This run uses the ASAP7 PDK with modified .lib files. The gates' delay, capacitance and power values were changed, so the results differ from those of the original ASAP7. The other PDK files (.lef, .gds, wire RC) are unchanged.

==> config.mk <==
export PLATFORM = asap7
export DESIGN_NAME = mesh_term_src
export DESIGN_NICKNAME = d
export VERILOG_FILES = /design/src/rtl/mesh_term_src.sv
export SDC_FILE = /design/constraint.sdc
export NUM_CORES = 1
export LEC_CHECK = 0
export ABC_AREA = 1
export ABC_CLOCK_PERIOD_IN_PS = 1440
export BUFFER_PORTS_ARGS = -buffer_cell BUFx3_ASAP7_75t_R
export CAP_MARGIN = 20
export CORE_AREA = 2.5 2.5 30.9 31.1
export CORNER = TC
export CTS_BUF_LIST = BUFx8_ASAP7_75t_R BUFx16f_ASAP7_75t_R
export DETAILED_ROUTE_END_ITERATION = 6
export DIE_AREA = 0 0 33.4 33.6
export GPL_ROUTABILITY_DRIVEN = 0
export GPL_TIMING_DRIVEN = 0
export MAX_ROUTING_LAYER = M5
export REMOVE_ABC_BUFFERS = 1
export SLEW_MARGIN = 10
export SYNTH_ARGS = -nofsm -noshare
export SYNTH_HDL_FRONTEND = slang
export SYNTH_SLANG_ARGS = --single-unit
export TC_NLDM_LIB_FILES = /design/modified/asap7sc7p5t_AO_RVT_TT_nldm_211120.lib /design/modified/asap7sc7p5t_INVBUF_RVT_TT_nldm_220122.lib /design/modified/asap7sc7p5t_OA_RVT_TT_nldm_211120.lib /design/modified/asap7sc7p5t_SIMPLE_RVT_TT_nldm_211120.lib /design/modified/asap7sc7p5t_SEQ_RVT_TT_nldm_220123.lib
export TNS_END_PERCENT = 20
==> constraint.sdc <==
# times in ps, capacitances in fF
create_clock -name clk_i -period 1440 [get_ports clk_i]
set_input_delay 72 -clock clk_i [delete_from_list [all_inputs] [get_ports clk_i]]
set_output_delay 72 -clock clk_i [all_outputs]
set_load 2 [all_outputs]
==> src/rtl/mesh_term_src.sv <==
// Mesh terminal source queue: stamps host packets with route header, FWFT FIFO toward the router.
// Head visible the cycle after a push into an empty queue; full pushes drop (counted) unless a pop coincides. Optional MESH_TERM_DEST_CHK_EN.
module mesh_term_src #(
    parameter int ROWS       = 4,
    parameter int COLUMNS    = 4,
    parameter int PAKG_SIZE  = 32,
    parameter int FIFO_DEPTH = 16,
    parameter int TERM_ROW   = 0,
    parameter int TERM_COL   = 1
) (
    input  logic                          clk_i,
    input  logic                          rst_i,
    input  logic                          push_i,
    input  logic [3:0]                    dest_row_i,
    input  logic [3:0]                    dest_col_i,
    input  logic                          mode_i,
    input  logic [PAKG_SIZE-18:0]         payload_i,
    output logic                          full_o,
    output logic                          pndng_o,
    output logic [PAKG_SIZE-1:0]          data_out_o,
    input  logic                          popin_i,
    output logic [$clog2(FIFO_DEPTH):0]   count_o,
    output logic [15:0]                   drop_cnt_o,
    output logic                          overflow_o
);

    localparam int              AW        = $clog2(FIFO_DEPTH);
    localparam logic [AW:0]     DEPTH_C   = (AW+1)'(FIFO_DEPTH);
    localparam logic [7:0]      SELF_ADDR = {4'(TERM_ROW), 4'(TERM_COL)};
    localparam logic [3:0]      ROW_MAX   = 4'(ROWS);
    localparam logic [3:0]      COL_MAX   = 4'(COLUMNS);
    localparam logic [3:0]      ROW_LAST  = 4'(ROWS + 1);
    localparam logic [3:0]      COL_LAST  = 4'(COLUMNS + 1);
`ifdef MESH_TERM_DEST_CHK_EN
    localparam logic            DEST_CHK  = 1'b1;
`else
    localparam logic            DEST_CHK  = 1'b0;
`endif

    logic [PAKG_SIZE-1:0] mem_q [FIFO_DEPTH];
    logic [AW-1:0]        wr_ptr_q, wr_ptr_d;
    logic [AW-1:0]        rd_ptr_q, rd_ptr_d;
    logic [AW:0]          count_q, count_d;
    logic [15:0]          drop_cnt_q, drop_cnt_d;
    logic                 overflow_q, overflow_d;

    logic                 full, pop_vld, dest_ok, dest_rej, full_drop, push_acc;
    logic                 row_edge, col_edge, row_in, col_in;
    logic [PAKG_SIZE-1:0] pkt;

    // Terminals sit on the mesh perimeter, excluding the corners.
    always_comb begin
        row_edge = (dest_row_i == 4'd0) || (dest_row_i == ROW_LAST);
        col_edge = (dest_col_i == 4'd0) || (dest_col_i == COL_LAST);
        row_in   = (dest_row_i >= 4'd1) && (dest_row_i <= ROW_MAX);
        col_in   = (dest_col_i >= 4'd1) && (dest_col_i <= COL_MAX);
        dest_ok  = ((row_edge && col_in) || (col_edge && row_in)) &&
                   ({dest_row_i, dest_col_i} != SELF_ADDR);
    end

    always_comb begin
        full      = (count_q == DEPTH_C);
        pop_vld   = popin_i && (count_q != '0);
        dest_rej  = DEST_CHK && push_i && !dest_ok;
        // A pop in the same cycle frees the slot, so a full queue still accepts.
        full_drop = push_i && !dest_rej && full && !pop_vld;
        push_acc  = push_i && !dest_rej && !full_drop;
        pkt       = {SELF_ADDR, dest_row_i, dest_col_i, mode_i, payload_i};

        wr_ptr_d  = push_acc ? wr_ptr_q + 1'b1 : wr_ptr_q;
        rd_ptr_d  = pop_vld  ? rd_ptr_q + 1'b1 : rd_ptr_q;
        count_d   = count_q;
        if (push_acc && !pop_vld) begin
            count_d = count_q + 1'b1;
        end else if (!push_acc && pop_vld) begin
            count_d = count_q - 1'b1;
        end

        drop_cnt_d = drop_cnt_q;
        if ((dest_rej || full_drop) && (drop_cnt_q != 16'hFFFF)) begin
            drop_cnt_d = drop_cnt_q + 16'd1;
        end
        overflow_d = overflow_q | full_drop;
    end

    always_ff @(posedge clk_i or negedge rst_i) begin
        if (!rst_i) begin
            wr_ptr_q   <= '0;
            rd_ptr_q   <= '0;
            count_q    <= '0;
            drop_cnt_q <= '0;
            overflow_q <= 1'b0;
        end else begin
            wr_ptr_q   <= wr_ptr_d;
            rd_ptr_q   <= rd_ptr_d;
            count_q    <= count_d;
            drop_cnt_q <= drop_cnt_d;
            overflow_q <= overflow_d;
        end
    end

    // Storage needs no reset: the head is masked whenever the queue is empty.
    always_ff @(posedge clk_i) begin
        if (push_acc) begin
            mem_q[wr_ptr_q] <= pkt;
        end
    end

    assign full_o     = full;
    assign pndng_o    = (count_q != '0);
    assign data_out_o = (count_q != '0) ? mem_q[rd_ptr_q] : '0;
    assign count_o    = count_q;
    assign drop_cnt_o = drop_cnt_q;
    assign overflow_o = overflow_q;

endmodule

==> asap7_excerpts/config.mk <==
# From asap7/config.mk (excerpt)
# A value set with ?= is a default, which the design's own settings replace.
export DONT_USE_CELLS          = *x1p*_ASAP7* *xp*_ASAP7*
export DONT_USE_CELLS          += SDF* ICG*
export MIN_ROUTING_LAYER       ?= M2
export MIN_CLK_ROUTING_LAYER   ?= M4
export MAX_ROUTING_LAYER       ?= M7
==> asap7_excerpts/tech.lef <==
# From asap7/lef/asap7_tech_1x_201209.lef (excerpt)
LAYER M1
  TYPE ROUTING ;
  DIRECTION VERTICAL ;
  PITCH 0.036 ;
  WIDTH 0.018 ;
END M1
LAYER M2
  TYPE ROUTING ;
  DIRECTION HORIZONTAL ;
  WIDTH 0.018 ;
  PITCH 0.045 0.036 ;
END M2
LAYER M3
  TYPE ROUTING ;
  DIRECTION VERTICAL ;
  PITCH 0.036 ;
  WIDTH 0.018 ;
END M3
LAYER M4
  TYPE ROUTING ;
  DIRECTION HORIZONTAL ;
  PITCH 0.048 ;
  WIDTH 0.024 ;
END M4
LAYER M5
  TYPE ROUTING ;
  DIRECTION VERTICAL ;
  PITCH 0.048 ;
  WIDTH 0.024 ;
END M5
LAYER M6
  TYPE ROUTING ;
  DIRECTION HORIZONTAL ;
  PITCH 0.064 ;
  WIDTH 0.032 ;
END M6
LAYER M7
  TYPE ROUTING ;
  DIRECTION VERTICAL ;
  PITCH 0.064 ;
  WIDTH 0.032 ;
  TYPE ROUTING ;
  DIRECTION VERTICAL ;
END M7
# From asap7/lef/asap7sc7p5t_28_R_1x_220121a.lef (excerpt)
SITE asap7sc7p5t
  CLASS CORE ;
  SIZE 0.054 BY 0.270 ;
END asap7sc7p5t
==> asap7_excerpts/setRC.tcl <==
# From asap7/setRC.tcl (excerpt)
# kohm/um and fF/um, for estimates until the routed wires are extracted.
set_layer_rc -layer M2 -resistance 4.62311E-02 -capacitance 1.84542E-01
set_layer_rc -layer M3 -resistance 3.63251E-02 -capacitance 1.53955E-01
set_layer_rc -layer M4 -resistance 2.03083E-02 -capacitance 1.89434E-01
set_layer_rc -layer M5 -resistance 1.93005E-02 -capacitance 1.71593E-01
set_layer_rc -layer M6 -resistance 1.18619E-02 -capacitance 1.76146E-01
set_layer_rc -layer M7 -resistance 1.25311E-02 -capacitance 1.47030E-01
set_wire_rc -signal -resistance 3.23151E-02 -capacitance 1.73323E-01
set_wire_rc -clock -resistance 5.13971E-02 -capacitance 1.44549E-01
==> asap7_excerpts/modified/cells.lib <==
/* modified .lib (not the original values) */
/* An excerpt, not the whole library; the values are the modified ones that the flow read. It holds,
   for a selection of cell families, the type with the most instances after synthesis (run 1). It
   also covers part of the worst setup path after layout (run 1). Some of that path's arcs have
   their delay table, with only the index points near the path's slews and loads. Further tables are
   examples, with their first few index points only. Units and nominal conditions, the same in each
   file, are given once. Other cells, attributes and tables are omitted. */
/* /design/modified/asap7sc7p5t_AO_RVT_TT_nldm_211120.lib (modified) */
library (asap7sc7p5t_AO_RVT_TT_nldm_211120) {
  delay_model : table_lookup;
  capacitive_load_unit (1,ff);
  leakage_power_unit : "1pW";
  time_unit : "1ps";
  voltage_unit : "1V";
  input_threshold_pct_fall : 50;
  input_threshold_pct_rise : 50;
  nom_voltage : 0.7;
  output_threshold_pct_fall : 50;
  output_threshold_pct_rise : 50;
  slew_lower_threshold_pct_fall : 10;
  slew_lower_threshold_pct_rise : 10;
  slew_upper_threshold_pct_fall : 90;
  slew_upper_threshold_pct_rise : 90;
  lu_table_template (delay_template_7x7_x1) {
    variable_1 : input_net_transition;
    variable_2 : total_output_net_capacitance;
  }
  power_lut_template (power_template_7x7_x1) {
    variable_1 : input_transition_time;
    variable_2 : total_output_net_capacitance;
  }
  cell (AO21x1_ASAP7_75t_R) {
    area : 0.08748;
    leakage_power () {
      value : 245.093;
    }
    pin (Y) {
      direction : output;
      function : "(A1 * A2) + (B)";
      max_capacitance : 46.08;
      internal_power () {
        related_pin : "B";
        when : "(!A1 * !A2)";
        rise_power (power_template_7x7_x1) {
          index_1 ("5, 10");
          index_2 ("0.72, 1.44, 2.88");
          values ( \
            "0.147565, 0.153484, 0.15833", \
            "0.141492, 0.147076, 0.1521" \
          );
        }
      }
    }
    pin (A1) {
      direction : input;
      capacitance : 0.517103;
      rise_capacitance : 0.517103;
      fall_capacitance : 0.509155;
    }
    pin (A2) {
      direction : input;
      capacitance : 0.530119;
      rise_capacitance : 0.530119;
      fall_capacitance : 0.529737;
    }
    pin (B) {
      direction : input;
      capacitance : 0.530785;
      rise_capacitance : 0.524994;
      fall_capacitance : 0.530785;
    }
  }
  cell (AOI21x1_ASAP7_75t_R) {
    area : 0.11664;
    pin (Y) {
      direction : output;
      function : "(!A1 * !B) + (!A2 * !B)";
      max_capacitance : 23.04;
      timing () {
        related_pin : "A2";
        timing_sense : negative_unate;
        timing_type : combinational;
        cell_rise (delay_template_7x7_x1) {
          index_1 ("5, 10, 20");
          index_2 ("0.36, 0.72, 1.44");
          values ( \
            "10.0505, 11.6889, 14.914", \
            "11.6337, 13.2522, 16.5171", \
            "14.2148, 16.0926, 19.5735" \
          );
        }
      }
    }
    pin (A1) {
      direction : input;
      capacitance : 1.03464;
      rise_capacitance : 1.02191;
      fall_capacitance : 1.03464;
    }
    pin (A2) {
      direction : input;
      capacitance : 0.895859;
      rise_capacitance : 0.895859;
      fall_capacitance : 0.895092;
    }
    pin (B) {
      direction : input;
      capacitance : 1.05496;
      rise_capacitance : 1.05496;
      fall_capacitance : 1.05313;
    }
  }
}
/* /design/modified/asap7sc7p5t_INVBUF_RVT_TT_nldm_220122.lib (modified) */
library (asap7sc7p5t_INVBUF_RVT_TT_nldm_211120) {
  lu_table_template (delay_template_7x7_x1) {
    variable_1 : input_net_transition;
    variable_2 : total_output_net_capacitance;
  }
  cell (BUFx2_ASAP7_75t_R) {
    area : 0.0729;
    leakage_power () {
      value : 178.718;
    }
    pin (Y) {
      direction : output;
      function : "A";
      max_capacitance : 92.16;
    }
    pin (A) {
      direction : input;
      capacitance : 0.496879;
      rise_capacitance : 0.496879;
      fall_capacitance : 0.496834;
    }
  }
  cell (BUFx3_ASAP7_75t_R) {
    area : 0.08748;
    pin (Y) {
      direction : output;
      function : "A";
      max_capacitance : 92.16;
      timing () {
        related_pin : "A";
        timing_sense : positive_unate;
        timing_type : combinational;
        cell_rise (delay_template_7x7_x1) {
          index_1 ("20, 40, 80");
          index_2 ("1.44, 2.88");
          values ( \
            "23.0512, 25.7308", \
            "28.9586, 31.718", \
            "36.9321, 39.8417" \
          );
        }
      }
    }
    pin (A) {
      direction : input;
      capacitance : 0.585519;
      rise_capacitance : 0.585519;
      fall_capacitance : 0.585496;
    }
  }
  cell (INVx1_ASAP7_75t_R) {
    area : 0.04374;
    leakage_power () {
      value : 83.3888;
    }
    pin (Y) {
      direction : output;
      function : "!A";
      max_capacitance : 46.08;
    }
    pin (A) {
      direction : input;
      capacitance : 0.675722;
      rise_capacitance : 0.675722;
      fall_capacitance : 0.675415;
    }
  }
  cell (INVx4_ASAP7_75t_R) {
    area : 0.08748;
    pin (Y) {
      direction : output;
      function : "!A";
      max_capacitance : 184.32;
      timing () {
        related_pin : "A";
        timing_sense : negative_unate;
        timing_type : combinational;
        cell_rise (delay_template_7x7_x1) {
          index_1 ("160, 320");
          index_2 ("23.04, 46.08");
          values ( \
            "140.332, 200.312", \
            "193.026, 276.732" \
          );
        }
      }
    }
    pin (A) {
      direction : input;
      capacitance : 2.54673;
      rise_capacitance : 2.54635;
      fall_capacitance : 2.54673;
    }
  }
}
/* /design/modified/asap7sc7p5t_OA_RVT_TT_nldm_211120.lib (modified) */
library (asap7sc7p5t_OA_RVT_TT_nldm_211120) {
  lu_table_template (delay_template_7x7_x1) {
    variable_1 : input_net_transition;
    variable_2 : total_output_net_capacitance;
  }
  cell (OA211x2_ASAP7_75t_R) {
    area : 0.11664;
    leakage_power () {
      value : 196.473;
    }
    pin (Y) {
      direction : output;
      function : "(A1 * B * C) + (A2 * B * C)";
      max_capacitance : 92.16;
      timing () {
        related_pin : "A2";
        timing_sense : positive_unate;
        timing_type : combinational;
        cell_fall (delay_template_7x7_x1) {
          index_1 ("80, 160");
          index_2 ("1.44, 2.88, 5.76");
          values ( \
            "63.42, 68.3053, 76.0799", \
            "81.5233, 86.8081, 94.9827" \
          );
        }
      }
    }
    pin (A1) {
      direction : input;
      capacitance : 0.47833;
      rise_capacitance : 0.473461;
      fall_capacitance : 0.47833;
    }
    pin (A2) {
      direction : input;
      capacitance : 0.50657;
      rise_capacitance : 0.506318;
      fall_capacitance : 0.50657;
    }
    pin (B) {
      direction : input;
      capacitance : 0.385936;
      rise_capacitance : 0.385936;
      fall_capacitance : 0.379798;
    }
    pin (C) {
      direction : input;
      capacitance : 0.396365;
      rise_capacitance : 0.396365;
      fall_capacitance : 0.387939;
    }
  }
}
/* /design/modified/asap7sc7p5t_SIMPLE_RVT_TT_nldm_211120.lib (modified) */
library (asap7sc7p5t_SIMPLE_RVT_TT_nldm_211120) {
  lu_table_template (delay_template_7x7_x1) {
    variable_1 : input_net_transition;
    variable_2 : total_output_net_capacitance;
  }
  power_lut_template (power_template_7x7_x1) {
    variable_1 : input_transition_time;
    variable_2 : total_output_net_capacitance;
  }
  cell (AND2x2_ASAP7_75t_R) {
    area : 0.08748;
    pin (Y) {
      direction : output;
      function : "(A * B)";
      max_capacitance : 92.16;
      timing () {
        related_pin : "B";
        timing_sense : positive_unate;
        timing_type : combinational;
        cell_rise (delay_template_7x7_x1) {
          index_1 ("20, 40");
          index_2 ("11.52, 23.04");
          values ( \
            "49.8238, 74.8422", \
            "55.5064, 80.5325" \
          );
        }
      }
    }
    pin (A) {
      direction : input;
      capacitance : 0.478493;
      rise_capacitance : 0.478493;
      fall_capacitance : 0.465402;
    }
    pin (B) {
      direction : input;
      capacitance : 0.521059;
      rise_capacitance : 0.520765;
      fall_capacitance : 0.521059;
    }
  }
  cell (AND3x1_ASAP7_75t_R) {
    area : 0.08748;
    leakage_power () {
      value : 160.208;
    }
    pin (Y) {
      direction : output;
      function : "(A * B * C)";
      max_capacitance : 46.08;
    }
    pin (A) {
      direction : input;
      capacitance : 0.583857;
      rise_capacitance : 0.583211;
      fall_capacitance : 0.583857;
    }
    pin (B) {
      direction : input;
      capacitance : 0.547485;
      rise_capacitance : 0.547485;
      fall_capacitance : 0.53569;
    }
    pin (C) {
      direction : input;
      capacitance : 0.546767;
      rise_capacitance : 0.546767;
      fall_capacitance : 0.533884;
    }
  }
  cell (FAx1_ASAP7_75t_R) {
    area : 0.20412;
    leakage_power () {
      value : 337.381;
    }
    pin (CON) {
      direction : output;
      function : "(!A * !B) + (!A * !CI) + (!B * !CI)";
      max_capacitance : 46.08;
      timing () {
        related_pin : "A";
        timing_sense : negative_unate;
        timing_type : combinational;
        cell_rise (delay_template_7x7_x1) {
          index_1 ("5, 10");
          index_2 ("0.72, 1.44, 2.88");
          values ( \
            "37.4985, 48.4986, 70.3784", \
            "40.6221, 51.7271, 73.5801" \
          );
        }
      }
    }
    pin (SN) {
      direction : output;
      function : "(A * B * !CI) + (A * !B * CI) + (!A * B * CI) + (!A * !B * !CI)";
      max_capacitance : 46.08;
    }
    pin (A) {
      direction : input;
      capacitance : 1.79042;
      rise_capacitance : 1.78682;
      fall_capacitance : 1.79042;
    }
    pin (B) {
      direction : input;
      capacitance : 1.95678;
      rise_capacitance : 1.95594;
      fall_capacitance : 1.95678;
    }
    pin (CI) {
      direction : input;
      capacitance : 1.46457;
      rise_capacitance : 1.46245;
      fall_capacitance : 1.46457;
    }
  }
  cell (NAND2x1_ASAP7_75t_R) {
    area : 0.08748;
    leakage_power () {
      value : 119.519;
    }
    pin (Y) {
      direction : output;
      function : "(!A) + (!B)";
      max_capacitance : 46.08;
      timing () {
        related_pin : "A";
        timing_sense : negative_unate;
        timing_type : combinational;
        cell_rise (delay_template_7x7_x1) {
          index_1 ("5, 10, 20");
          index_2 ("0.72, 1.44");
          values ( \
            "15.0468, 19.3449", \
            "17.5341, 21.9733", \
            "22.8385, 27.194" \
          );
        }
      }
    }
    pin (A) {
      direction : input;
      capacitance : 0.950576;
      rise_capacitance : 0.950576;
      fall_capacitance : 0.915812;
    }
    pin (B) {
      direction : input;
      capacitance : 0.950718;
      rise_capacitance : 0.949289;
      fall_capacitance : 0.950718;
    }
  }
  cell (NOR2x1_ASAP7_75t_R) {
    area : 0.08748;
    leakage_power () {
      value : 123.915;
    }
    pin (Y) {
      direction : output;
      function : "(!A * !B)";
      max_capacitance : 46.08;
      timing () {
        related_pin : "A";
        timing_sense : negative_unate;
        timing_type : combinational;
        cell_rise (delay_template_7x7_x1) {
          index_1 ("5, 10");
          index_2 ("0.72, 1.44, 2.88");
          values ( \
            "16.3332, 21.2707, 30.9977", \
            "18.9793, 23.9558, 33.7333" \
          );
        }
      }
      internal_power () {
        related_pin : "B";
        rise_power (power_template_7x7_x1) {
          index_1 ("5, 10, 20");
          index_2 ("0.72, 1.44, 2.88");
          values ( \
            "0.230362, 0.234877, 0.238121", \
            "0.223058, 0.230005, 0.231932", \
            "0.218044, 0.221745, 0.225858" \
          );
        }
      }
    }
    pin (A) {
      direction : input;
      capacitance : 1.34182;
      rise_capacitance : 1.29142;
      fall_capacitance : 1.34182;
    }
    pin (B) {
      direction : input;
      capacitance : 1.36302;
      rise_capacitance : 1.36302;
      fall_capacitance : 1.35971;
    }
  }
  cell (OR3x1_ASAP7_75t_R) {
    area : 0.08748;
    leakage_power () {
      value : 174.852;
    }
    pin (Y) {
      direction : output;
      function : "(A) + (B) + (C)";
      max_capacitance : 46.08;
      timing () {
        related_pin : "A";
        timing_sense : positive_unate;
        timing_type : combinational;
        cell_rise (delay_template_7x7_x1) {
          index_1 ("5, 10, 20");
          index_2 ("0.72, 1.44, 2.88");
          values ( \
            "19.5579, 24.0565, 32.6056", \
            "22.0212, 26.5113, 35.0739", \
            "26.2474, 30.7484, 39.3204" \
          );
        }
      }
    }
    pin (A) {
      direction : input;
      capacitance : 0.680235;
      rise_capacitance : 0.680235;
      fall_capacitance : 0.677824;
    }
    pin (B) {
      direction : input;
      capacitance : 0.636021;
      rise_capacitance : 0.623004;
      fall_capacitance : 0.636021;
    }
    pin (C) {
      direction : input;
      capacitance : 0.63635;
      rise_capacitance : 0.622119;
      fall_capacitance : 0.63635;
    }
  }
  cell (TIEHIx1_ASAP7_75t_R) {
    area : 0.04374;
    leakage_power () {
      value : 1.15742;
    }
    pin (H) {
      direction : output;
      function : "1";
    }
  }
  cell (XOR2x2_ASAP7_75t_R) {
    area : 0.16038;
    leakage_power () {
      value : 327.834;
    }
    pin (Y) {
      direction : output;
      function : "(A * !B) + (!A * B)";
      max_capacitance : 92.16;
      timing () {
        related_pin : "A";
        timing_sense : positive_unate;
        timing_type : combinational;
        when : "!B";
        cell_rise (delay_template_7x7_x1) {
          index_1 ("5, 10, 20");
          index_2 ("1.44, 2.88, 5.76");
          values ( \
            "34.268, 40.0797, 50.04", \
            "36.0626, 41.8703, 51.8304", \
            "39.39, 45.1706, 55.0961" \
          );
        }
      }
    }
    pin (A) {
      direction : input;
      capacitance : 1.02213;
      rise_capacitance : 0.931453;
      fall_capacitance : 1.02213;
    }
    pin (B) {
      direction : input;
      capacitance : 1.07895;
      rise_capacitance : 1.07895;
      fall_capacitance : 1.07041;
    }
  }
}
/* /design/modified/asap7sc7p5t_SEQ_RVT_TT_nldm_220123.lib (modified) */
library (asap7sc7p5t_SEQ_RVT_TT_nldm_220123) {
  lu_table_template (delay_template_7x7) {
    variable_1 : input_net_transition;
    variable_2 : total_output_net_capacitance;
  }
  power_lut_template (passive_power_template_7x1) {
    variable_1 : input_transition_time;
  }
  cell (DFFASRHQNx1_ASAP7_75t_R) {
    area : 0.37908;
    pin (QN) {
      direction : output;
      function : "IQN";
      max_capacitance : 46.08;
      timing () {
        related_pin : "CLK";
        timing_sense : non_unate;
        timing_type : rising_edge;
        cell_fall (delay_template_7x7) {
          index_1 ("5, 10, 20");
          index_2 ("5.76, 11.52, 23.04, 46.08");
          values ( \
            "90.3227, 114.531, 157.961, 242.056", \
            "92.2594, 116.473, 159.899, 243.99", \
            "96.0262, 120.242, 163.669, 247.761" \
          );
        }
      }
    }
    pin (CLK) {
      direction : input;
      capacitance : 0.490673;
      rise_capacitance : 0.490673;
      fall_capacitance : 0.488762;
    }
    pin (D) {
      direction : input;
      capacitance : 0.59538;
      rise_capacitance : 0.59538;
      fall_capacitance : 0.59228;
    }
    pin (RESETN) {
      direction : input;
      capacitance : 0.784177;
      rise_capacitance : 0.784177;
      fall_capacitance : 0.781563;
    }
    pin (SETN) {
      direction : input;
      capacitance : 1.14422;
      rise_capacitance : 1.14187;
      fall_capacitance : 1.14422;
    }
    ff (IQN,IQNN) {
      clear : "!SETN";
      clocked_on : "CLK";
      next_state : "!D";
      preset : "!RESETN";
    }
  }
  cell (DFFHQNx1_ASAP7_75t_R) {
    area : 0.2916;
    leakage_power () {
      value : 431.906;
    }
    pin (QN) {
      direction : output;
      function : "IQN";
      max_capacitance : 46.08;
    }
    pin (CLK) {
      direction : input;
      capacitance : 0.50322;
      rise_capacitance : 0.502935;
      fall_capacitance : 0.50322;
      internal_power () {
        when : "(!D * !QN)";
        fall_power (passive_power_template_7x1) {
          index_1 ("5, 10");
          values ( \
            "0.539407, 0.536181" \
          );
        }
      }
    }
    pin (D) {
      direction : input;
      capacitance : 0.592351;
      rise_capacitance : 0.592351;
      fall_capacitance : 0.589048;
    }
    ff (IQN,IQNN) {
      clocked_on : "CLK";
      next_state : "!D";
    }
  }
}
The following results are with the modified .lib, not the original.
[Cells and area after synthesis (run 1), for the excerpt's cell types]
Cells by type
  AO21x1: count 504, area 44.090 um^2
  DFFHQNx1: count 384, area 111.974 um^2
  NOR2x1: count 233, area 20.383 um^2
  INVx1: count 202, area 8.835 um^2
  AND3x1: count 185, area 16.184 um^2
  BUFx2: count 147, area 10.716 um^2
  AOI21x1: count 35, area 4.082 um^2
  DFFASRHQNx1: count 30, area 11.372 um^2
  BUFx3: count 17, area 1.487 um^2
  AND2x2: count 15, area 1.312 um^2
  OA211x2: count 14, area 1.633 um^2
  NAND2x1: count 14, area 1.225 um^2
  OR3x1: count 14, area 1.225 um^2
  XOR2x2: count 10, area 1.604 um^2
  INVx4: count 3, area 0.262 um^2
  FAx1: count 1, area 0.204 um^2
  TIEHIx1: count 1, area 0.044 um^2
  types not in the excerpt (22): count 299, area 43.609 um^2
  all cells: count 2108, area 280.242 um^2

[Slew, load and delay along the final worst setup path (run 1)]
Loads are pin plus wire capacitance. Wire resistance can move a delay away from a plain table lookup.
Start of the path
  path kind: flip-flop to output port
  launch clock arrival: 106.6 ps
Arc by arc
  DFFASRHQNx1: arc CLK -> QN, edges rise -> fall, wire delay to the input 0.0 ps, input slew 18.6 ps, load capacitance 18.21 fF, arc delay 142.7 ps
  INVx4: arc A -> Y, edges fall -> rise, wire delay to the input 1.6 ps, input slew 162.5 ps, load capacitance 25.74 fF, arc delay 139.1 ps
  BUFx16f: arc A -> Y, edges rise -> rise, wire delay to the input 0.5 ps, input slew 195.9 ps, load capacitance 25.42 fF, arc delay 60.7 ps
  BUFx16f: arc A -> Y, edges rise -> rise, wire delay to the input 3.6 ps, input slew 34.2 ps, load capacitance 21.94 fF, arc delay 31.6 ps
  AND2x2: arc B -> Y, edges rise -> rise, wire delay to the input 6.7 ps, input slew 33.2 ps, load capacitance 14.89 fF, arc delay 59.7 ps
  INVx2: arc A -> Y, edges rise -> fall, wire delay to the input 2.8 ps, input slew 80.9 ps, load capacitance 10.77 fF, arc delay 83.2 ps
  OA211x2: arc A2 -> Y, edges fall -> fall, wire delay to the input 3.4 ps, input slew 110.2 ps, load capacitance 0.63 fF, arc delay 67.4 ps
  AO221x1: arc A2 -> Y, edges fall -> fall, wire delay to the input 0.1 ps, input slew 17.1 ps, load capacitance 0.93 fF, arc delay 38.0 ps
  AOI21x1: arc A2 -> Y, edges fall -> rise, wire delay to the input 0.1 ps, input slew 16.7 ps, load capacitance 1.30 fF, arc delay 17.9 ps
  BUFx3: arc A -> Y, edges rise -> rise, wire delay to the input 0.3 ps, input slew 37.3 ps, load capacitance 2.35 fF, arc delay 29.8 ps
End of the path
  data arrival time: 796.0 ps
  required time: 1368.0 ps
  setup slack: 572.0 ps

The following results are with the modified .lib, not the original.
==> results.py, run 1 <==
metrics = {
    "status": {
        "status": "complete, no violations",
    },
    "cells_and_area": {
        "postLayoutCellArea_um2": 307,
        "fin_cells": 2429,
        "area_growth_pct": 9.66,
        "nNetsFinal": 2180,
        "drive_gt1_share_pct": 17.8,
        "n_fill_cell": 3599,
        "antenna_cells": 0,
    },
    "power": {
        "power.switching_mw": 0.670,
        "p_comb_share_pct": 51.0,
        "ir_drop_uv": 2280,
        "power.density_nw_per_um2": 6710,
        "sw_frac_of_total_pct": 32.5,
        "leakagePower_nw": 439,
        "p_int_mw": 1.39,
        "power_frac_clock_pct": 14.2,
        "sequentialPowerShare_pct": 34.8,
    },
    "clock_network": {
        "postCtsSetupRepairBufs": 0,
        "cts_resized": 0,
        "worstSkewPairLatency_ps": 109,
        "cts-root-buf": "BUFx8",
        "cts_tree": "built",
        "cts.clk_slew.worst_paths_ps": 19,
        "cts_buffer_depth": 3,
        "clock-sinks": 414,
        "h-tree-depth": 1,
        "cts_buffers": 25,
        "hold_buffers": 8,
    },
    "detailed_routing": {
        "firstDrtPassIters": 4,
        "wl_m2_mm": 2.63,
        "vias": 19000,
        "drt-total-wl_mm": 6.54,
        "drtIter0Drc": 429,
        "viasPerCell": 7.83,
        "antenna_left": 0,
        "wl_m3_mm": 3.28,
        "wl_per_cell_um": 2.69,
        "drcViolationCount": 0,
        "m4_length_um": 519,
    },
    "global_route": {
        "globalRouteOverflowTotal": 0,
        "grt_pass1_wl_mm": 9.87,
        "grt_pass1_vias": 17400,
        "grt_max_degree": 39,
        "grt_usage_pct": 8.87,
    },
    "floorplanning": {
        "core.rowCount": 105,
        "die-area_um2": 1120,
        "pin_count": 84,
        "die_w_um": 33.4,
        "dieHeight_um": 33.6,
        "initial_core_util_pct": 34.9,
        "core_area_um2": 804,
    },
    "yosys": {
        "ys_async_sr_fraction_pct": 7.25,
        "synth_top_flop_cell": "DFFHQNx1",
        "syn_area_per_cell_um2": 0.133,
        "yosysMostFrequentCell": "AO21x1",
        "synth_cells": 2108,
        "yosys_warnings": 1,
        "yosysUniqueCellTypes": 39,
        "ys_seq_area_share_pct": 44.0,
        "synth_seq_cells": 414,
        "yosysTopAreaCellShare_pct": 40.0,
        "yosys-top-cells-area": "DFFHQNx1 40%, AO21x1 16%, NOR2x1 7.3%",
        "synth_area_leader_cell": "DFFHQNx1",
        "synth_commonest_cells": "504 x AO21x1, 384 x DFFHQNx1, 233 x NOR2x1, 202 x INVx1, 185 x AND3x1",
        "netlist_area_um2": 280,
    },
    "place": {
        "dp_cells": 2376,
        "placed_cell_area_um2": 297,
        "dp_hpwl_mm": 4.54,
        "dp_slack_ps": 681,
        "port_buffers": 76,
    },
    "critical_path": {
        "cp_cell_sequence": "INVx4 -> BUFx16f -> BUFx16f -> AND2x2 -> INVx2 -> OA211x2 -> AO221x1 -> AOI21x1 -> BUFx3",
        "crit_type": "reg2out",
        "crit_family": "buffers and inverters",
        "cp-start-kind": "register",
        "critical_path_arrival_ps": 796,
        "cp.required_ps": 1368,
        "crit_buf_inv": 5,
        "endpoint_kind": "primary output",
        "path_max_fanout": 30,
        "slowest_stage": "DFFASRHQNx1",
        "cp_common_cell": "BUFx16f",
        "slowest_delay_ps": 143,
    },
    "sta": {
        "slew_headroom_pct": 29.0,
        "fin_crit_sh_pct": 60.3,
        "setup-violations-final": 0,
        "layout_min_cycle_time_ps": 868,
        "drv_slew": 0,
        "rsz0062_at_grt": "no",
        "setup_ws_ps": 572,
        "clock.fmax_ghz": 1.15,
        "finalHoldViolCount": 0,
        "tightest_slew_ps": 227,
        "worst_clock_skew_ps": 10.7,
    },
    "min_path": {
        "hp-class": "in2reg",
    },
    "flow_run": {
        "max_cap_violations": 0,
    },
}
[metrics by stage]
step	setup TNS, ps	hold WS [ps]	util [%]	power (mW)
after floorplan	0	48.3	-	1.54
after global placement	-20655	66.1	34.6	1.78
after detailed placement	0	67.4	37.0	1.78
after CTS	0	0.670	38.2	2.07
after global routing	0	0.473	38.2	2.13
final	0	5.02	38.2	2.06
[power groups by stage]
stage	clock (mW)	sequential [mW]	combinational [mW]
finish	0.293	0.717	1.05
global route	0.305	0.725	1.10
CTS	0.295	0.721	1.05
detailed placement	0	0.734	1.05
global placement	0	0.754	1.03
floorplan	0	0.735	0.809
[worst paths after layout]
check                                           from                    endpoint  slack [ps]  cells after the start
min in group asynchronous                      rst_i  drop_cnt_o[14]$_DFFE_PN0P_          21                      3
max in group asynchronous                      rst_i     wr_ptr_q[1]$_DFFE_PN0P_        1373                      3
max reg2reg                   count_o[1]$_DFFE_PN0P_      mem_q[7][13]$_DFFE_PP_         716                      8
min reg2reg                drop_cnt_o[3]$_DFFE_PN0P_   drop_cnt_o[3]$_DFFE_PN0P_          66                      1
max                          rd_ptr_q[1]$_DFFE_PN0P_              data_out_o[13]         572                      9
min                                     payload_i[1]       mem_q[4][1]$_DFFE_PP_           5                      2
[routing by layer]
metal	GRT usage, %	vias to the layer above	share of wire [%]
M3	14.6	956	50
M5	0.809	0	1.6
M6	-	0	0
M2	15.9	10700	40
M7	-	-	0
M4	1.53	92	7.9
M1	-	7232	-
[worst reg2reg max path: stages, from the launching register on]
cell         delay, ps
DFFASRHQNx1         97
AND2x4              41
AND3x1              33
AOI21x1             66
AND3x2             138
NAND2x2            128
INVx4              120
NOR2x1              54
AO21x1              35
[registers in the layout, indices dropped and copies added (netlist names)]
name	flops
drop_cnt_o	16
overflow_o	1
wr_ptr_q	4
mem_q	384
count_o	5
rd_ptr_q	4
[cells in the final DEF (no fill, tap or decap), types with 10 or more instances in the layout]
master,Yosys,layout
AO21x2,86,86
BUFx16f,0,44
OR3x1,14,14
AND2x2,15,15
NAND2x1,14,14
NAND2x2,12,12
AO221x1,48,48
BUFx6f,21,48
DFFASRHQNx1,30,30
AOI221x1,82,82
XOR2x2,10,10
NOR2x1,233,233
INVx4,3,15
TIEHIx1,1,30
AOI21x1,35,35
AO21x1,504,504
AND3x1,185,185
BUFx3,17,78
DFFHQNx1,384,384
OA211x2,14,14
INVx1,202,198
BUFx4f,10,16
[logic make-up after synthesis]
family / share of synthesized area [%]
AO/OA/AOI/OAI: 30.0
adder cells (fa/ha/maj): 0.0728
flip-flops: 44.0
other: 0.0312
XOR/XNOR: 0.572
buffers and inverters: 9.92
AND/OR/NAND/NOR: 15.3
[final cells by class]
| class | instances | area (um2) | area share (%) |
|---|---|---|---|
| clock inverter | 13 | 0.919 | 0.299 |
| sequential | 414 | 123 | 40.1 |
| inverter | 215 | 10.2 | 3.32 |
| multi-input combinational | 1274 | 129 | 42.0 |
| tie | 37 | 1.62 | 0.527 |
| timing repair buffer | 184 | 26.1 | 8.50 |
| tap | 263 | 7.67 | 2.50 |
| clock buffer | 29 | 8.43 | 2.74 |
Power figures use the tool's default switching activity.
==> run 2, diff against run 1 <==
--- a/config.mk
+++ b/config.mk
@@ -6,7 +6,7 @@
 export NUM_CORES = 1
 export LEC_CHECK = 0
 export ABC_AREA = 1
-export ABC_CLOCK_PERIOD_IN_PS = 1440
+export ABC_CLOCK_PERIOD_IN_PS = 838
 export BUFFER_PORTS_ARGS = -buffer_cell BUFx3_ASAP7_75t_R
 export CAP_MARGIN = 20
 export CORE_AREA = 2.5 2.5 30.9 31.1
==> constraint.sdc (replaced) <==
# times in ps, capacitances in fF
create_clock -name clk_i -period 838 [get_ports clk_i]
set_input_delay 41.9 -clock clk_i [delete_from_list [all_inputs] [get_ports clk_i]]
set_output_delay 41.9 -clock clk_i [all_outputs]
set_load 2 [all_outputs]
The following results are with the modified .lib, not the original.
==> run 2 against run 1 <==
Flip-flop and latch count stayed put; wire length rose by 2.7%; highest routed layer unchanged; largest power group unchanged; global-route usage increased by 0.18 points; cell count grew 2.9%; clock power increased by 72%; non-clock buffer count grew 70; critical path depth fell by 1.
==> results.py, run 2 (synthesized netlist as in run 1, its figures left out) <==
metrics = {
    "floorplanning": {
        "die_w_um": 33.4,
        "dieHeight_um": 33.6,
        "core_area_um2": 804,
        "initial_core_util_pct": 34.9,
        "die-area_um2": 1120,
        "core.rowCount": 105,
        "pin_count": 84,
    },
    "cells_and_area": {
        "nNetsFinal": 2251,
        "postLayoutCoreUtil_pct": 38.9,
        "regArea_um2": 123,
        "final_common_cell": "AO21x1",
        "regMostFlops": "mem_q",
        "antenna_cells": 0,
        "area_growth_pct": 11.5,
        "most-common-layout-cells": "504 x AO21x1, 384 x DFFHQNx1, 233 x NOR2x1",
        "multi_input_area_um2": 129,
        "drive_gt1_share_pct": 20.4,
        "n_fill_cell": 3640,
        "largest_reg_flops": 384,
    },
    "detailed_routing": {
        "drt-total-wl_mm": 6.72,
        "viasPerCell": 7.77,
        "m4_length_um": 557,
        "firstDrtPassIters": 4,
        "wl_m2_mm": 2.68,
        "wl_per_cell_um": 2.69,
        "drtIter0Drc": 469,
        "wl_m3_mm": 3.36,
        "vias": 19400,
        "drcViolationCount": 0,
        "antenna_left": 0,
    },
    "power": {
        "power.switching_mw": 1.16,
        "p_comb_share_pct": 51.2,
        "power_frac_clock_pct": 14.2,
        "sw_frac_of_total_pct": 32.6,
        "leakagePower_nw": 446,
        "p_int_mw": 2.39,
        "ir_drop_uv": 3920,
        "p_total_mw": 3.55,
        "power.density_nw_per_um2": 11400,
        "sequentialPowerShare_pct": 34.5,
    },
    "global_route": {
        "grt_pass1_wl_mm": 10.1,
        "grt_pass1_vias": 17700,
        "grt_usage_pct": 9.05,
        "grt_max_degree": 39,
        "globalRouteOverflowTotal": 0,
    },
    "critical_path": {
        "crit_type": "reg2reg",
        "timing.rr.end": "mem_q[7][13]$_DFFE_PP_",
        "ff2ff_path_depth": 8,
        "endpoint_kind": "register",
        "cp.required_ps": 936,
        "r2r_slack_ps": 114,
        "r2r-start": "count_o[2]$_DFFE_PN0P_",
        "startpoint": "count_o[2]$_DFFE_PN0P_",
        "path_max_fanout": 38,
        "cp-start-kind": "register",
        "critical_path_arrival_ps": 822,
    },
    "place": {
        "dp_hpwl_mm": 4.54,
        "port_buffers": 76,
    },
    "sta": {
        "rsz0062_at_grt": "no",
        "clock.fmax_ghz": 1.38,
        "setup-violations-final": 0,
        "worst_clock_skew_ps": 10.9,
        "layout_min_cycle_time_ps": 724,
        "fin_crit_sh_pct": 86.4,
        "drv_slew": 0,
        "finalHoldViolCount": 0,
        "tightest_slew_ps": 211,
        "timing.hold.ws_ps": 6.74,
        "slew_headroom_pct": 33.9,
    },
    "flow_run": {
        "max_cap_violations": 0,
    },
    "clock_network": {
        "cts.clk_slew.worst_paths_ps": 21,
        "clock-sinks": 414,
        "cts_tree": "built",
        "cts_buffer_depth": 3,
        "h-tree-depth": 1,
        "worstSkewPairLatency_ps": 109,
        "cts-root-buf": "BUFx8",
        "cts_buffers": 25,
    },
    "min_path": {
        "hp-class": "in2async",
    },
    "status": {
        "status": "complete, no violations",
    },
}
run 2: per-stage QoR:
step	setup slack, ps	setup TNS, ps	area [um2]	instances
3_3_place_gp	-1359	-73407	278	2279
6_report	114	0	313	2500
2_1_floorplan	-537	-13129	264	1940
5_1_grt	82.6	0	313	2500
4_1_cts	1.64	0	312	2494
3_5_place_dp	109	0	297	2376
run 2: area by class of cell:
type	instances	share of cell area, %
Clock buffer	29	2.70
Clock inverter	13	0.294
Inverter	215	3.27
Multi-Input combinational cell	1274	41.3
Sequential cell	414	39.5
Tap cell	263	2.45
Tie cell	37	0.518
Timing Repair Buffer	254	10.0
Timing Repair inverter	1	0.0280
run 2: metal layers:
metal  global-route usage (%)  share of wire, %
M7                          -                 0
M6                          -                 0
M5                      0.759               1.7
M4                       1.53               8.3
M3                       14.9                50
M2                       16.2                40
run 2: worst max path at each step:
stage / end / slack [ps] / cells after the start
after floorplan: rd_ptr_q[2]$_DFFE_PN0P_ / -537 / 3
after global placement: data_out_o[2] / -1359 / 5
after detailed placement: data_out_o[13] / 109 / 9
after CTS: data_out_o[13] / 2 / 9
after global routing: mem_q[7][13]$_DFFE_PP_ / 83 / 8
final: mem_q[7][13]$_DFFE_PP_ / 114 / 8
run 2: power by group through the flow:
stage / logic [mW] / registers, mW / clock network [mW]
floorplan: 1.39 / 1.26 / 0
global placement: 1.66 / 1.29 / 0
detailed placement: 1.80 / 1.26 / 0
CTS: 1.81 / 1.24 / 0.507
global route: 1.90 / 1.24 / 0.524
finish: 1.82 / 1.23 / 0.505
run 2: worst max-delay path, cell delays in order (launching register included):
cell and delay (ps):
DFFASRHQNx1 90, AND2x2 44, AND3x1 36, AOI21x1 65, AND3x2 135, NAND2x2 119
INVx4 117, NOR2x1 50, AO21x1 35
run 2: what timing repair did:
action                                 CTS  global route
cloned                                   0             1
setup endpoints to repair                7             7
resized for setup                        1             1
hold buffers                            76             1
endpoints found under the hold margin  416             1
setup buffers                            0             2
==> run 3, diff against run 2 <==
--- a/config.mk
+++ b/config.mk
@@ -16,7 +16,7 @@
 export DIE_AREA = 0 0 33.4 33.6
 export GPL_ROUTABILITY_DRIVEN = 0
 export GPL_TIMING_DRIVEN = 0
-export MAX_ROUTING_LAYER = M5
+export PLACE_DENSITY_LB_ADDON = 0.08
 export REMOVE_ABC_BUFFERS = 1
 export SLEW_MARGIN = 10
 export SYNTH_ARGS = -nofsm -noshare
The following results are with the modified .lib, not the original.
==> run 3 against run 2 <==
Cell area rose by 0.63%; count of clock-buffer cells in the layout rose by 1; critical endpoint is now data_out_o[12]; critical path depth rose by 1; first-iteration DRC count fell by 8.5%; cell count rose by 0.40%; flip-flop and latch count did not move; register-to-register slack got worse by 13 ps; sequential power barely moved.
==> results.py, run 3 (synthesized netlist as in run 1, its figures left out) <==
metrics = {
    "power": {
        "power.density_nw_per_um2": 11400,
        "leakagePower_nw": 451,
        "ir_drop_uv": 2850,
    },
    "sta": {
        "tightest_slew_ps": 226,
        "finalSetupTns_ps": 0,
        "slew_headroom_pct": 29.4,
        "finalHoldViolCount": 0,
        "drv_slew": 0,
        "layout_min_cycle_time_ps": 802,
        "fin_crit_sh_pct": 95.7,
        "setup-violations-final": 0,
        "worst_clock_skew_ps": 11.5,
        "rsz0062_at_grt": "no",
        "clock.fmax_ghz": 1.25,
    },
    "place": {
        "port_buffers": 76,
        "dp_cells": 2383,
        "dp_hpwl_mm": 4.81,
    },
    "cells_and_area": {
        "final_common_cell": "AO21x1",
        "most-common-layout-cells": "504 x AO21x1, 384 x DFFHQNx1, 233 x NOR2x1",
        "area_growth_pct": 12.2,
        "antenna_cells": 0,
        "largest_reg_flops": 384,
        "regMostFlops": "mem_q",
        "drive_gt1_share_pct": 20.6,
        "n_fill_cell": 3882,
        "fin_cells": 2510,
        "nNetsFinal": 2256,
    },
    "global_route": {
        "grt_max_degree": 39,
        "globalRouteOverflowTotal": 0,
        "grt_pass1_wl_mm": 10.6,
        "grt_pass1_vias": 17600,
        "grt_usage_pct": 7.50,
    },
    "detailed_routing": {
        "m4_length_um": 398,
        "wl_m3_mm": 3.52,
        "drcViolationCount": 0,
        "viasPerCell": 7.71,
        "firstDrtPassIters": 4,
        "antenna_left": 0,
        "vias": 19400,
        "drt-total-wl_mm": 7.21,
        "top_layer": "M5",
        "wl_per_cell_um": 2.87,
        "wl_m2_mm": 3.16,
        "drtIter0Drc": 429,
    },
    "critical_path": {
        "r2r_slack_ps": 101,
        "cp.required_ps": 796,
        "critical_path_arrival_ps": 760,
        "crit_type": "reg2out",
        "path_max_fanout": 25,
        "cp-start-kind": "register",
        "endpoint_kind": "primary output",
    },
    "clock_network": {
        "cts_tree": "built",
        "cts_resized": 0,
        "cts.clk_slew.worst_paths_ps": 19,
        "hold_buffers": 78,
        "cts_buffer_depth": 3,
        "clock-sinks": 414,
        "postCtsSetupRepairBufs": 0,
        "worstSkewPairLatency_ps": 113,
        "cts_buffers": 27,
        "cts-root-buf": "BUFx8",
        "h-tree-depth": 1,
    },
    "flow_run": {
        "max_cap_violations": 0,
    },
    "floorplanning": {
        "die-area_um2": 1120,
        "core_area_um2": 804,
        "dieHeight_um": 33.6,
        "die_w_um": 33.4,
        "core.rowCount": 105,
        "pin_count": 84,
        "initial_core_util_pct": 34.9,
    },
    "status": {
        "status": "complete, no violations",
    },
    "min_path": {
        "hp-class": "in2reg",
    },
}
[run 3: changes by cell type in the layout (fill, tap and decap cells not counted), moves of 2 or more]
cell	delta
BUFx16f	+7
BUFx12f	-5
BUFx6f	+4
INVx3	+4
BUFx3	-3
INVx1	+3
INVx2	-2
INVx6	-2
[run 3: power breakdown]
part	switching, mW	internal [mW]
logic	0.752	1.08
clock network	0.229	0.305
registers	0.190	1.04
total	1.17	2.42
[run 3: routing by layer]
metal,up-vias,global-route usage (%)
M7,-,0
M6,0,0
M5,0,0.958
M4,105,1.40
M3,722,15.7
M2,11100,18.0
M1,7389,-
[run 3: layout make-up]
| cell class | instances | area, um2 | share of cell area [%] |
|---|---|---|---|
| multi-input combinational | 1274 | 129 | 41.0 |
| sequential | 414 | 123 | 39.2 |
| timing repair buffer | 258 | 32.4 | 10.3 |
| inverter | 215 | 10.2 | 3.24 |
| clock buffer | 30 | 8.75 | 2.78 |
| tap | 263 | 7.67 | 2.44 |
| tie | 37 | 1.62 | 0.515 |
| clock inverter | 19 | 1.55 | 0.491 |
[run 3: critical path: stages, from the launching register on]
cell	delay, ps
DFFASRHQNx1	143
INVx4	122
BUFx16f	59
AND2x2	56
BUFx16f	41
INVx2	60
OA211x2	64
AO221x1	41
AOI21x1	17
BUFx3	25
[run 3: final timing paths]
path,endpoint,cells past startpoint,from
hold reg to reg,drop_cnt_o[3]$_DFFE_PN0P_,1,drop_cnt_o[3]$_DFFE_PN0P_
setup reg to reg,mem_q[7][21]$_DFFE_PP_,8,count_o[2]$_DFFE_PN0P_
max in group asynchronous,count_o[0]$_DFFE_PN0P_,5,rst_i
setup / recovery,data_out_o[12],9,rd_ptr_q[1]$_DFFE_PN0P_
hold / removal,mem_q[3][18]$_DFFE_PP_,5,dest_col_i[2]
min in group asynchronous,drop_cnt_o[9]$_DFFE_PN0P_,5,rst_i
[run 3: through the flow]
stage | hold WS, ps | setup WS (ps) | utilization, % | instance area, um2 | power, mW
detailed placement | 60.6 | 114 | 37.1 | 299 | 3.09
global placement | 60.3 | -1511 | 34.6 | 278 | 2.98
CTS | 2.84 | 32.8 | 39.1 | 315 | 3.62
finish | 8.16 | 35.9 | 39.1 | 315 | 3.60
floorplan | 18.2 | -537 | - | 264 | 2.65
global route | 3.56 | 4.25 | 39.1 | 315 | 3.72
